## config.mk

```make
export PLATFORM = ihp-sg13g2
export DESIGN_NAME = mul_seq_ctrl
export DESIGN_NICKNAME = d
export VERILOG_FILES = /design/src/rtl/mul_pkg.sv /design/src/rtl/mul_seq_acc.sv /design/src/rtl/mul_seq_ctrl.sv
export SDC_FILE = /design/constraint.sdc
export NUM_CORES = 1
export LEC_CHECK = 0
export BUFFER_PORTS_ARGS = -buffer_cell sg13g2_buf_2
export CAP_MARGIN = 25
export CORE_MARGIN = 20
export CORE_UTILIZATION = 49
export CTS_BUF_LIST = sg13g2_buf_2 sg13g2_buf_4 sg13g2_buf_8
export CTS_CLUSTER_DIAMETER = 60
export DETAILED_ROUTE_END_ITERATION = 16
export HOLD_SLACK_MARGIN = 0.08
export PLACE_DENSITY_LB_ADDON = 0.15
export SLEW_MARGIN = 10
export SYNTH_ARGS = -nofsm -noshare
export SYNTH_HDL_FRONTEND = slang
export SYNTH_HIERARCHICAL = 1
export SYNTH_SLANG_ARGS = --single-unit
```

## constraint.sdc

```tcl
create_clock -name CLK -period 4.4 [get_ports CLK]
set_input_delay 0.22 -clock CLK [delete_from_list [all_inputs] [get_ports CLK]]
set_output_delay 0.22 -clock CLK [all_outputs]
set_load 0.01 [all_outputs]
```

## src/rtl/mul_pkg.sv

```systemverilog
// Shared types and constants for the digit-serial 2x2-core multiplier sequencer.
package mul_pkg;

    typedef enum logic [1:0] {
        ST_IDLE = 2'd0,
        ST_RUN  = 2'd1,
        ST_DONE = 2'd2
    } state_e;

    localparam int DIGIT_W     = 2;
    localparam int CORE_PROD_W = 4;

    function automatic int ndig(input int width);
        return width / 2;
    endfunction

endpackage

```

## src/rtl/mul_seq_acc.sv

```systemverilog
// Shift-and-add accumulator: adds each 4-bit core product at weight 4^(i+j).
module mul_seq_acc
    import mul_pkg::*;
#(
    parameter int WIDTH = 8,
    parameter int CNT_W = 2
) (
    input  logic                   clk_i,
    input  logic                   rst_i,
    input  logic                   clear_i,
    input  logic                   enable_i,
    input  logic [CORE_PROD_W-1:0] cm_i,
    input  logic [CNT_W-1:0]       i_i,
    input  logic [CNT_W-1:0]       j_i,
    output logic [2*WIDTH-1:0]     acc_o,
    output logic [2*WIDTH-1:0]     sum_o
);

    localparam int PW   = 2 * WIDTH;
    localparam int SH_W = $clog2(PW) + 1;

    logic [PW-1:0]   acc_q, acc_d;
    logic [SH_W-1:0] shift;
    logic [PW-1:0]   partial;

    // Digit pair (i,j) carries weight 2^(2(i+j)).
    assign shift   = (SH_W'(i_i) + SH_W'(j_i)) << 1;
    assign partial = PW'(cm_i) << shift;
    assign sum_o   = acc_q + partial;
    assign acc_o   = acc_q;

    always_comb begin
        acc_d = acc_q;
        if (clear_i) begin
            acc_d = '0;
        end else if (enable_i) begin
            acc_d = sum_o;
        end
    end

    always_ff @(posedge clk_i) begin
        if (rst_i) begin
            acc_q <= '0;
        end else begin
            acc_q <= acc_d;
        end
    end

endmodule

```

## src/rtl/mul_seq_ctrl.sv

```systemverilog
// Sequencer feeding digit pairs to an external 2x2 core and accumulating the product.
module mul_seq_ctrl
    import mul_pkg::*;
#(
    parameter int WIDTH = 8
) (
    input  logic                   CLK,
    input  logic                   RST,
    input  logic                   START,
    input  logic [WIDTH-1:0]       A,
    input  logic [WIDTH-1:0]       B,
    output logic [DIGIT_W-1:0]     CA,
    output logic [DIGIT_W-1:0]     CB,
    input  logic [CORE_PROD_W-1:0] CM,
    output logic                   BUSY,
    output logic                   DONE,
    output logic [2*WIDTH-1:0]     P,
    output state_e                 DBG_STATE
);

    localparam int NDIG  = ndig(WIDTH);
    localparam int CNT_W = (NDIG > 1) ? $clog2(NDIG) : 1;
    localparam int PW    = 2 * WIDTH;
    localparam logic [CNT_W-1:0] LAST_DIG = CNT_W'(NDIG - 1);

    state_e           state_q, state_d;
    logic [WIDTH-1:0] a_q, a_d, b_q, b_d;
    logic [CNT_W-1:0] i_q, i_d, j_q, j_d;
    logic [PW-1:0]    p_q, p_d;
    logic [PW-1:0]    acc_unused;
    logic [PW-1:0]    acc_sum;
    logic             accept;
    logic             last_step;
    logic             running;

    assign running   = (state_q == ST_RUN);
    assign accept    = START && ((state_q == ST_IDLE) || (state_q == ST_DONE));
    assign last_step = running && (i_q == LAST_DIG) && (j_q == LAST_DIG);

    always_ff @(posedge CLK) begin
        if (RST) begin
            state_q <= ST_IDLE;
        end else begin
            state_q <= state_d;
        end
    end

    always_comb begin
        state_d = state_q;
        case (state_q)
            ST_IDLE: if (START) state_d = ST_RUN;
            ST_RUN:  if (last_step) state_d = ST_DONE;
            ST_DONE: state_d = START ? ST_RUN : ST_IDLE;
            default: state_d = ST_IDLE;
        endcase
    end

    always_comb begin
        BUSY = running;
        DONE = (state_q == ST_DONE);
        CA   = '0;
        CB   = '0;
        if (running) begin
            CA = DIGIT_W'(a_q >> {i_q, 1'b0});
            CB = DIGIT_W'(b_q >> {j_q, 1'b0});
        end
    end

    // j steps fastest; i advances on j wrap and both return to 0 after the last pair.
    always_comb begin
        a_d = a_q;
        b_d = b_q;
        i_d = i_q;
        j_d = j_q;
        p_d = p_q;
        if (accept) begin
            a_d = A;
            b_d = B;
            i_d = '0;
            j_d = '0;
        end else if (running) begin
            if (j_q == LAST_DIG) begin
                j_d = '0;
                i_d = (i_q == LAST_DIG) ? '0 : i_q + 1'b1;
            end else begin
                j_d = j_q + 1'b1;
            end
            if (last_step) begin
                p_d = acc_sum;
            end
        end
    end

    always_ff @(posedge CLK) begin
        if (RST) begin
            a_q <= '0;
            b_q <= '0;
            i_q <= '0;
            j_q <= '0;
            p_q <= '0;
        end else begin
            a_q <= a_d;
            b_q <= b_d;
            i_q <= i_d;
            j_q <= j_d;
            p_q <= p_d;
        end
    end

    mul_seq_acc #(
        .WIDTH (WIDTH),
        .CNT_W (CNT_W)
    ) u_acc (
        .clk_i    (CLK),
        .rst_i    (RST),
        .clear_i  (accept),
        .enable_i (running),
        .cm_i     (CM),
        .i_i      (i_q),
        .j_i      (j_q),
        .acc_o    (acc_unused),
        .sum_o    (acc_sum)
    );

    assign P         = p_q;
    assign DBG_STATE = state_q;

endmodule
```

Yosys cells after proc, flatten, opt, wreduce, memory -nomap -nowiden
Cells that the tools add are included.
{ "op_classes": {"n_addsub": 4, "eq_ne": 6, "shifts": 3, "mux": 8, "n_bitwise": 1, "reduce_logical": 9} }
{ "op_table": {"columns": ["cell", "n"], "rows": [
  ["adder 16 bit", 1],
  ["<< shifter 4 x 5 -> 16 bit", 1],
  ["right shift 8 x 3 -> 2 bit", 2],
  ["2-to-1 mux 2 bit", 6],
  ["== test 2 bit (second input constant)", 3],
  ["case mux 2 bit (3 select lines)", 1],
  ["adder 2 x 1 -> 2 bit (second input constant)", 2],
  ["inequality test 2 bit (second input constant)", 2],
  ["AND reduction 2 bit", 2],
  ["adder 2 x 2 -> 3 bit", 1],
  ["logical AND 1 bit", 3],
  ["AND reduction 3 bit", 1],
  ["== test 2 x 1 -> 1 bit (second input constant)", 1],
  ["zero test 2 bit", 1],
  ["OR reduction 2 bit", 1],
  ["logical OR 1 bit", 1],
  ["2-to-1 mux 1 bit", 1],
  ["NOT 1 bit", 1]
]} }
{ "word_totals": {"register_bits": 54, "output_inout_bits": 24, "wordCells": 38} }

Depth between registers and ports, before layout
Gate-level depths: netlist (run 1).
{ "logic_depth": {"depth_word": 5, "mapped_depth": 15, "depth_no_buf": 14} }

Hierarchy
The synthesis (run 1) kept the hierarchy.
{ "modules_own_cells": {"columns": ["module", "instances", "cells_each", "area_per_inst_um2", "seq_area_each_um2"], "rows": [
  ["mul_seq_acc", 1, 280, 3427.1, 783.8],
  ["mul_seq_ctrl", 1, 180, 3392.9, 1861.6]
]} }

Least setup slack after synthesis (run 1)
OpenSTA, ideal clock, no wires.
{ "synth_timing": {"kind": "register -> register", "start": "register i_q[0]", "end": "register p_q[14] (netlist: P[14])", "setup_ns": 0.118, "arrival_time_ns": 2.211, "t_required_ns": 4.282, "setup_slack_ns": 2.070, "path_stages_with_launch": 16, "n_path_buf": 1, "synth_period_minus_slack_ns": 2.330, "path_cell_list": "dfrbpq_1 > buf_8 > nor2_1 > nand3_1 > nand4_1 > a22oi_1 > nand4_1 > and4_1 > a221oi_1 > o21ai_1 > nand4_1 > nand3_1 > a221oi_1 > xnor2_1 > nor2b_1 > mux2_1"} }
{ "synth_lines": {"columns": ["item", "line_no", "source"], "rows": [
  ["start: declaration", "mul_seq_ctrl.sv:28", "logic [CNT_W-1:0] i_q, i_d, j_q, j_d;"],
  ["start signal: assignment", "mul_seq_ctrl.sv:104", "i_q <= i_d;"],
  ["adder 2 x 2 -> 3 bit", "mul_seq_acc.sv:27", "assign shift = (SH_W'(i_i) + SH_W'(j_i)) << 1;"],
  ["<< shifter 4 x 5 -> 16 bit", "mul_seq_acc.sv:28", "assign partial = PW'(cm_i) << shift;"],
  ["adder 16 bit", "mul_seq_acc.sv:29", "assign sum_o = acc_q + partial;"],
  ["net acc_sum[14]", "mul_seq_ctrl.sv:31", "logic [PW-1:0] acc_sum;"],
  ["end signal: assignment", "mul_seq_ctrl.sv:106", "p_q <= p_d;"],
  ["end: declaration", "mul_seq_ctrl.sv:29", "logic [PW-1:0] p_q, p_d;"]
]} }
The timed path passes the listed nets, and every way through them passes these cells.
A chain may end at the register's enable or synchronous reset.

Worst setup path in the final report (run 1)
Same ends and word-level chain as after synthesis.

==> flow_summary_export.csv, run 1 <==
group,metric,value,unit
outcome,status,"complete, no violations",
clock_tree,clock_sinks,54,
cells_and_area,n_antenna_cell,0,
critical_path,required,4520,ps
floorplan,die_y,158,µm
critical_path,worstPathCellList,"buf_1, buf_1, buf_1, nand3b_1, nand4_1, a22oi_1, nand4_1, and4_1, a221oi_1, o21ai_1, nand4_1, nand3_1, a221oi_1, xnor2_1, nor2b_1, mux2_1",
logic_synthesis,synth_comb_area_leader,"simple AND/OR/NAND/NOR gates",
grt,grt_max_degree,9,
placement,place_hpwl,9.92,mm
cells_and_area,final_area,7700,µm²
power_and_ir_drop,swShare,0.175,
power_and_ir_drop,power,0.000963,W
min_path,hp-class,"in -> reg",
critical_path,setup.worst_path.end_class,"register",
routing,ant_nets,0,
clock_tree,worstSkewPairLatency,230,ps
floorplan,die_w,158,µm
floorplan,ios,47,
critical_path,cp-start-kind,"register",
clock_tree,numCtsBuffers,9,
placement,portBuffers,46,
min_path,hold_start,"B[1]",
clock_tree,clk_path_buf_depth,2,
grt,grtUsageTotal,0.0688,
logic_synthesis,ys_types,36,
logic_synthesis,syn-instance-count,460,
cells_and_area,final_cell_mix,"nand2_1 (59), dfrbpq_1 (54), tiehi (54), buf_2 (46), nor2b_1 (45)",
critical_path,critPathMaxStageDelay,300,ps
min_path,worstHoldEndpoint,"b_q[1]$_SDFFE_PP0P_",
sta,fin_skew,6.94,ps
clock_tree,cts_tree,"done",
power_and_ir_drop,p_leak,381,nW
floorplan,core,13300,µm²
min_path,whs_path_depth,3,
power_and_ir_drop,power_density,125,nW/µm²
power_and_ir_drop,peakVddDrop,2.39,mV
floorplan,initial_core_util,0.511,
clock_tree,post-cts-setup-buffer-count,0,
critical_path,worstPathArrival,3190,ps
routing,post_drt_wl_per_cell,21.4,µm
power_and_ir_drop,p_switching,0.000168,W
sta,final.setup.tns,0,ps
sta,rsz0062_at_grt,"false",
placement,place.gp.congestion,0.516,
sta,hold_violations,0,
routing,drt_wl_total,12.3,mm
power_and_ir_drop,combinationalPowerShare,0.099,
routing,drc,0,
critical_path,r2r_start,"i_q[0]$_SDFFE_PP0P_",
critical_path,r2r_end,"P[14]$_SDFFE_PP0P_",
critical_path,worstRegToRegCells,16,
floorplan,die_area,25000,µm²
sta,tightest_slew,345,ps
critical_path,crit_family,"simple AND/OR/NAND/NOR gates",
grt,grt_pass1_wl,19.9,mm
power_and_ir_drop,seqPwrFrac,0.712,
logic_synthesis,netlist_area,6820,µm²
power_and_ir_drop,internal_power,0.000794,W
cells_and_area,final_layout_size_suffix_gt1_frac,0.118,
clock_tree,ctsResizeCount,0,
cells_and_area,synthToLayoutAreaGrowth,12.9,%
clock_tree,clk_pin_slew,50,ps
logic_synthesis,ys_warn_count,4,
routing,drtPass1Iterations,4,
critical_path,regToRegSetupSlack,1330,ps
grt,grt_overflow,0,
logic_synthesis,ys_seq_elements,54,
routing,via_count,3280,
logic_synthesis,synth_xor_area_frac,0.0702,
logic_synthesis,yosys.area.top_type,"dfrbpq_1",
sta,drv_fanout,0,
sta,drv_slew,0,
routing,vias_per_cell,5.69,
routing,drt_iter0_drc,160,
grt,antenna_found_initial,0,
clock_tree,clockRootBuffer,"buf_4",
cells_and_area,finalNetCount,599,
sta,max_freq,326,MHz
sta,finalCritPeriodShare,0.697,
logic_synthesis,seq_area_frac_synth,0.388,
sta,finalSetupViolCount,0,
grt,grt_pass1_vias,3295,
critical_path,worstSetupStartpoint,"i_q[0]$_SDFFE_PP0P_",
critical_path,slowest_stage,"a221oi_1",
sta,finalCriticalPeriod,3070,ps
logic_synthesis,synth_top_area_frac,0.388,
logic_synthesis,synth.area.mux_share,0.0819,
logic_synthesis,synth_ff_type,"dfrbpq_1",
logic_synthesis,synth-simple-area-share,0.291,
power_and_ir_drop,p_clk_frac,0.188,
logic_synthesis,synth_compound_area_frac,0.113,
critical_path,critical_path_buf_inv_count,3,
run,maxCapViolCount,0,
critical_path,critPathKind,"reg -> reg",
clock_tree,cts.htree.levels,3,
logic_synthesis,synthesis.area_per_instance,14.8,µm²
placement,post_dp_cell_area,7560,µm²
sta,max-slew-margin-rel,0.862,
clock_tree,cts_hold_buf,0,
floorplan,taps,0,
floorplan,num_rows,30,
cells_and_area,final_common_cell,"nand2_1",
logic_synthesis,synthTopCellsByArea,"dfrbpq_1 (39%), nand2_1 (6.3%), nor2b_1 (6.0%), xnor2_1 (5.3%), a21oi_1 (5.1%)",
critical_path,worstPathMaxFanout,8,
==> logic make-up after synthesis <==
group,Yosys count
simple gates,226
compound gates,78
buf+inv,41
flops,54
mux,26
xor+xnor,33
other cells,2
==> worst max-delay path by stage <==
| stage | slack (ps) | cells past startpoint | end |
|---|---|---|---|
| final | 1330 | 16 | P[14]$_SDFFE_PP0P_ |
| after global routing | 1060 | 16 | P[14]$_SDFFE_PP0P_ |
| after detailed placement | 1430 | 16 | P[14]$_SDFFE_PP0P_ |
| after global placement | 1560 | 16 | P[14]$_SDFFE_PP0P_ |
| after CTS | 1400 | 16 | P[14]$_SDFFE_PP0P_ |
| after floorplan | 2070 | 15 | P[14]$_SDFFE_PP0P_ |
==> power groups by stage <==
stage                     logic [W]  clock network, W  registers (W)
after floorplan           0.0000702                 0       0.000694
after global placement    0.0000937                 0       0.000695
after detailed placement  0.0000951                 0       0.000696
after CTS                 0.0000954          0.000192       0.000685
after global routing       0.000107          0.000206       0.000686
final                     0.0000957          0.000181       0.000686
==> routing by layer <==
layer / vias up / GRT usage / wire [µm]
Metal2: 1435 / 0.183 / 7050
Metal3: 63 / 0.102 / 4880
Metal5: - / 0 / 0
Metal4: 0 / 0 / 396
Metal1: 1782 / - / -
==> flip-flops by register name (all words and copies together) (netlist names) <==
name,count
i_q,2
j_q,2
P,16
b_q,8
u_acc/acc_o,16
a_q,8
DBG_STATE,2
==> stage by stage <==
| stage | setup slack [ps] | instances | util | hold WS, ps |
|---|---|---|---|---|
| finish | 1330 | 576 | 0.577 | 155 |
| global route | 1060 | 576 | 0.577 | 127 |
| CTS | 1400 | 576 | 0.577 | 136 |
| detailed placement | 1430 | 565 | 0.567 | 293 |
| global placement | 1560 | 565 | 0.567 | 287 |
| floorplan | 2070 | 512 | - | 277 |
==> synth_stat cells (2+ instances only) <==
library cell	number
nand2_1	59
a22oi_1	9
nand3b_1	6
inv_1	18
nor3_1	14
buf_2	5
nor2_2	3
nand4_1	9
a21o_1	5
a221oi_1	5
buf_8	6
dfrbpq_1	54
xnor2_1	25
mux2_1	18
and2_1	13
a21oi_1	38
o21ai_1	21
mux4_1	4
nand3_1	16
or2_1	3
tiehi	2
buf_1	12
nor2b_1	45
and4_1	3
xor2_1	8
nor4_1	3
mux2_2	4
nor2_1	36
nand2b_1	9
==> worst register-to-register path, delay by kind of cell (launching register included) <==
family                 cells  stage delay [ps]
XOR/XNOR                   1              120
flip-flops                 1              280
buffers and inverters      3              580
AO/OA/AOI/OAI              4              820
multiplexers               1               90
AND/OR/NAND/NOR            7             1050
==> final cells by class <==
class / count / area (µm²)
multi-input combinational: 363 / 3790
timing repair buffer: 76 / 635
clock buffer: 9 / 131
fill: 766 / 5640
tie: 54 / 392
sequential: 54 / 2650
clock inverter: 2 / 10.9
inverter: 18 / 98.0
(Power assumes the default switching activity.)
==> inputs of run 2 (changes only) <==
==> constraint.sdc (replaced) <==
create_clock -name CLK -period 2.62 [get_ports CLK]
set_input_delay 0.131 -clock CLK [delete_from_list [all_inputs] [get_ports CLK]]
set_output_delay 0.131 -clock CLK [all_outputs]
set_load 0.01 [all_outputs]
==> run 2 against run 1 <==
Compared with the run above: sequential power up 68%; non-clock buffer count up 26; critical path type unchanged; clock skew about the same; wire length up 0.32%; die area unchanged; first-iteration DRC count up 14%; register-to-register slack worse by 1100 ps; fmax up 26%; cell area up 4.7%; critical endpoint unchanged; combinational power up 86%; clock power up 66%.
==> flow_summary_export.csv, run 2 (synthesis gave the netlist of run 1 again) <==
group,metric,value,unit
cells_and_area,final_area,8060,µm²
cells_and_area,final_cell_mix,"nand2_1 (59), tiehi (54), dfrbpq_1 (51), buf_2 (50), nor2b_1 (45)",
sta,drv_slew,0,
power_and_ir_drop,power_density,202,nW/µm²
power_and_ir_drop,p_clk_frac,0.185,
routing,drtPass1Iterations,4,
routing,metal2_length,6.82,mm
power_and_ir_drop,power,0.00163,W
critical_path,r2r_start,"j_q[0]$_SDFFE_PP0P_",
floorplan,die_area,25000,µm²
critical_path,setup.worst_path.end_class,"register",
grt,grt_pass1_wl,20.1,mm
floorplan,initial_core_util,0.511,
critical_path,worstSetupStartpoint,"j_q[0]$_SDFFE_PP0P_",
critical_path,worstPathCellList,"buf_4, mux2_1, nand3_1, nand4_1, buf_1, nor2_1, a221oi_1, a21o_1, a221oi_1, o21ai_1, nand4_1, nand3_1, a221oi_1, xnor2_1, nor2b_1, mux2_1",
placement,place.gp.congestion,0.520,
sta,finalCriticalPeriod,2430,ps
cells_and_area,fin_util,0.605,
grt,grt_max_degree,9,
critical_path,slowest_stage,"dfrbpq_2",
critical_path,worstPathArrival,2550,ps
grt,antenna_found_initial,0,
routing,post_drt_wl_per_cell,20.5,µm
cells_and_area,finalNetCount,625,
cells_and_area,final_common_cell,"nand2_1",
power_and_ir_drop,swShare,0.172,
routing,ant_nets,0,
sta,hold_slack,144,ps
clock_tree,clockRootBuffer,"buf_4",
critical_path,worstPathMaxFanout,8,
clock_tree,cts.htree.levels,3,
critical_path,critPathKind,"reg -> reg",
clock_tree,worstSkewPairLatency,230,ps
routing,top_layer,"Metal5",
sta,tightest_slew,342,ps
sta,drv_fanout,0,
cells_and_area,synthToLayoutAreaGrowth,18.2,%
run,maxCapViolCount,0,
routing,drt_wl_total,12.4,mm
critical_path,critPathMostFrequentCell,"a221oi_1",
floorplan,taps,0,
power_and_ir_drop,internal_power,0.00135,W
routing,vias_per_cell,5.69,
routing,metal3WireLength,4.87,mm
sta,max-slew-margin-rel,0.863,
grt,grtUsageTotal,0.0698,
power_and_ir_drop,combinationalPowerShare,0.109,
sta,hold_violations,0,
power_and_ir_drop,p_leak,368,nW
sta,finalCritPeriodShare,0.928,
critical_path,cp-start-kind,"register",
floorplan,core,13300,µm²
sta,max_freq,411,MHz
critical_path,crit_family,"compound AO/OA/AOI/OAI gates",
min_path,hp-class,"in -> reg",
clock_tree,clock_sinks,54,
power_and_ir_drop,seqPwrFrac,0.706,
power_and_ir_drop,peakVddDrop,2.61,mV
sta,finalSetupViolCount,0,
floorplan,num_rows,30,
routing,wl_metal4,627,µm
cells_and_area,n_antenna_cell,0,
grt,grt_pass1_vias,3348,
clock_tree,numCtsBuffers,9,
routing,via_count,3428,
outcome,status,"complete, no violations",
critical_path,required,2740,ps
power_and_ir_drop,p_switching,0.000281,W
floorplan,die_y,158,µm
routing,drc,0,
critical_path,critical_path_buf_inv_count,2,
placement,post_dp_cell_area,7620,µm²
min_path,hold_start,"START",
clock_tree,cts_tree,"done",
placement,place_hpwl,10.0,mm
cells_and_area,final_layout_size_suffix_gt1_frac,0.126,
critical_path,critPathMaxStageDelay,230,ps
grt,grt_overflow,0,
clock_tree,clk_path_buf_depth,2,
sta,fin_skew,7.06,ps
floorplan,ios,47,
floorplan,die_w,158,µm
routing,drt_iter0_drc,183,
clock_tree,clk_pin_slew,50,ps
placement,portBuffers,46,
run 2: cell count changes in the layout (fill, tap and decap cells not counted):
cell / delta
buf_1: +4
buf_2: +4
buf_4: +1
dfrbpq_1: -3
dfrbpq_2: +3
dlygate4sd3_1: +17
run 2: routing by layer:
layer   GRT usage  up-vias
Metal1          -     1838
Metal2      0.189     1482
Metal3     0.0995      105
Metal4    0.00130        3
Metal5          0        -
run 2: area by class of cell:
class                           count  area (µm²)
Sequential cell                    54        2650
Clock buffer                        9         131
Inverter                           18        98.0
Multi-Input combinational cell    363        3790
Tie cell                           54         392
Timing Repair Buffer              102         992
Fill cell                         719        5270
Clock inverter                      2        10.9
run 2: tightest hold or removal path, delay by kind of cell:
family          cells  cell delay (ps)
simple gates        1               80
compound gates      1               80
buf+inv             1               60
run 2: worst paths after layout:
check / to / slack [ps] / cells past startpoint
max: P[14]$_SDFFE_PP0P_ / 190 / 16
min: DBG_STATE[0]$_SDFFE_PP0P_ / 140 / 3
max reg2reg: P[14]$_SDFFE_PP0P_ / 190 / 16
min reg2reg: b_q[6]$_SDFFE_PP0P_ / 300 / 2
run 2: per-stage QoR:
stage,setup slack [ps],std cells,setup TNS (ps)
after detailed placement,110,572,0
after CTS,90.9,600,0
final,189,602,0
after global routing,-4.89,602,-4.89
after floorplan,290,512,0
after global placement,183,572,0
run 2: timing repair:
action | 4_1_cts | 5_1_grt
hold buffers | 17 | 0
endpoints found under the hold margin | 17 | 0
setup endpoints to repair | 0 | 2
resized for setup | 0 | 5
setup buffers | 0 | 2
run 2: power groups by stage:
stage	registers (W)	logic (W)	clock network [W]
4_1_cts	0.00115	0.000176	0.000321
3_5_place_dp	0.00117	0.000160	0
3_3_place_gp	0.00117	0.000158	0
2_1_floorplan	0.00117	0.000118	0
5_1_grt	0.00115	0.000197	0.000349
6_report	0.00115	0.000178	0.000301
==> inputs of run 3 (changes only) <==
--- a/config.mk
+++ b/config.mk
@@ -7,8 +7,9 @@
 export LEC_CHECK = 0
 export BUFFER_PORTS_ARGS = -buffer_cell sg13g2_buf_2
 export CAP_MARGIN = 25
+export CORE_ASPECT_RATIO = 1.75
 export CORE_MARGIN = 20
-export CORE_UTILIZATION = 49
+export CORE_UTILIZATION = 30
 export CTS_BUF_LIST = sg13g2_buf_2 sg13g2_buf_4 sg13g2_buf_8
 export CTS_CLUSTER_DIAMETER = 60
 export DETAILED_ROUTE_END_ITERATION = 16
==> run 3 against run 2 <==
Compared with the run above: sequential share of layout area rose by 0.72 points; utilization fell by 25 points; setup slack improved by 60 ps; first-iteration DRC count fell by 14%; total power rose by 9.1%; critical path depth fell by 2.
==> flow_summary_export.csv, run 3 (synthesis gave the netlist of run 1 again) <==
group,metric,value,unit
outcome,status,"complete, no violations",
critical_path,slowest_stage,"dfrbpq_2",
routing,drt_iter0_drc,158,
grt,metal3_usage,0.0746,
cells_and_area,synthToLayoutAreaGrowth,15.8,%
routing,ant_nets,0,
placement,place_hpwl,10.8,mm
routing,drt_wl_total,13.3,mm
sta,drv_slew,0,
floorplan,die_y,239,µm
grt,antenna_found_initial,0,
clock_tree,cts.htree.levels,3,
sta,fin_skew,3.04,ps
cells_and_area,final_area,7900,µm²
floorplan,num_rows,52,
sta,finalSetupViolCount,0,
cells_and_area,final_common_cell,"nand2_1",
sta,final.setup.tns,0,ps
routing,via_count,3330,
power_and_ir_drop,combinationalPowerShare,0.092,
placement,post_dp_cell_area,7630,µm²
clock_tree,clk_path_buf_depth,2,
routing,drtPass1Iterations,4,
clock_tree,cts_tree,"done",
routing,drc,0,
critical_path,setup.worst_path.end_class,"register",
cells_and_area,final_cell_mix,"nand2_1 (59), tiehi (54), dfrbpq_1 (50), buf_2 (50), nor2b_1 (45)",
grt,grt_use_metal2,0.131,
floorplan,ios,47,
sta,max_freq,422,MHz
floorplan,taps,0,
power_and_ir_drop,internal_power,0.00147,W
power_and_ir_drop,peakVddDrop,10.8,mV
sta,setup_slack,249,ps
critical_path,required,2680,ps
cells_and_area,nFillCells,1502,
placement,pre_cts_slack,110,ps
floorplan,die_w,154,µm
power_and_ir_drop,seqPwrFrac,0.650,
critical_path,worstPathArrival,2430,ps
clock_tree,clock_sinks,54,
routing,vias_per_cell,5.69,
sta,max-slew-margin-rel,0.859,
sta,finalCritPeriodShare,0.905,
floorplan,die_area,36900,µm²
critical_path,critPathKind,"reg -> reg",
critical_path,worstPathMaxFanout,8,
sta,drv_fanout,0,
power_and_ir_drop,power_density,226,nW/µm²
critical_path,critPathMaxStageDelay,230,ps
sta,finalCriticalPeriod,2370,ps
critical_path,worstPathCellList,"mux2_1, nand3_1, nand4_1, a22oi_1, nand4_1, and4_1, a221oi_1, o21ai_1, nand4_1, nand3_1, a221oi_1, xnor2_1, nor2b_1, mux2_1",
run,maxCapViolCount,0,
clock_tree,worstSkewPairLatency,180,ps
power_and_ir_drop,p_clk_frac,0.258,
placement,portBuffers,46,
power_and_ir_drop,swShare,0.175,
grt,grt_pass1_wl,21.1,mm
min_path,hp-class,"in -> reg",
cells_and_area,finalNetCount,608,
placement,place.gp.congestion,0.531,
grt,grt_busiest_layer,"Metal2",
floorplan,initial_core_util,0.305,
cells_and_area,final_layout_size_suffix_gt1_frac,0.135,
grt,grtUsagemetal4,0.00160,
power_and_ir_drop,p_switching,0.000312,W
routing,post_drt_wl_per_cell,22.7,µm
sta,tightest_slew,354,ps
grt,grt_overflow,0,
clock_tree,numCtsBuffers,9,
power_and_ir_drop,power,0.00178,W
sta,rsz0062_at_grt,"false",
clock_tree,cts_hold_buf,0,
critical_path,cp-start-kind,"register",
grt,grtUsageTotal,0.0501,
critical_path,critPathMostFrequentCell,"nand4_1",
sta,hold_violations,0,
cells_and_area,n_antenna_cell,0,
clock_tree,clockRootBuffer,"buf_8",
power_and_ir_drop,p_leak,927,nW
grt,grt_pass1_vias,3414,
grt,grt_max_degree,9,
floorplan,core,22400,µm²
clock_tree,clk_pin_slew,30,ps
-- run 3: what timing repair did --
| action | CTS | global route |
|---|---|---|
| endpoints found under the setup margin | 0 | 1 |
| setup buffers | 0 | 2 |
| gates resized for setup | 0 | 10 |
| endpoints found under the hold margin | 0 | 0 |
-- run 3: final cells by class --
type | count | area, µm² | share of cell area
Clock inverter | 2 | 10.9 | 0.00138
Timing Repair Buffer | 85 | 731 | 0.0926
Clock buffer | 9 | 212 | 0.0269
Sequential cell | 54 | 2650 | 0.336
Multi-Input combinational cell | 363 | 3800 | 0.481
Inverter | 18 | 98.0 | 0.0124
Tie cell | 54 | 392 | 0.0496
-- run 3: final timing paths --
path	startpoint	to	slack, ps	cells past startpoint
worst max register to register	j_q[0]$_SDFFE_PP0P_	P[14]$_SDFFE_PP0P_	250	14
worst min-delay path	A[1]	a_q[1]$_SDFFE_PP0P_	120	3
worst max-delay path	j_q[0]$_SDFFE_PP0P_	P[14]$_SDFFE_PP0P_	250	14
worst min register to register	a_q[6]$_SDFFE_PP0P_	a_q[6]$_SDFFE_PP0P_	300	2
-- run 3: metrics by stage --
stage                     hold WS, ps  cells   util
final                             123    585  0.353
after global routing              106    585  0.353
after CTS                         107    583  0.351
after detailed placement          292    572  0.341
after global placement            288    572  0.341
after floorplan                   237    512      -
-- run 3: power groups by stage --
stage / combinational (W) / clock, W / sequential (W)
after floorplan: 0.000118 / 0 / 0.00117
after global placement: 0.000162 / 0 / 0.00117
after detailed placement: 0.000164 / 0 / 0.00117
after CTS: 0.000164 / 0.000484 / 0.00116
after global routing: 0.000185 / 0.000509 / 0.00116
final: 0.000164 / 0.000459 / 0.00116
-- run 3: critical path, delay by kind of cell, from the launching register on --
| family | cells | cell delay (ps) |
|---|---|---|
| mux | 2 | 320 |
| simple gates | 7 | 900 |
| xor+xnor | 1 | 120 |
| compound gates | 4 | 660 |
| flops | 1 | 230 |
-- run 3: per-layer routing --
metal / share of wire / vias up / routed length [µm]
Metal1: - / 1800 / -
Metal2: 0.55 / 1475 / 7370
Metal3: 0.42 / 55 / 5540
Metal4: 0.028 / 0 / 373
Metal5: 0 / - / 0
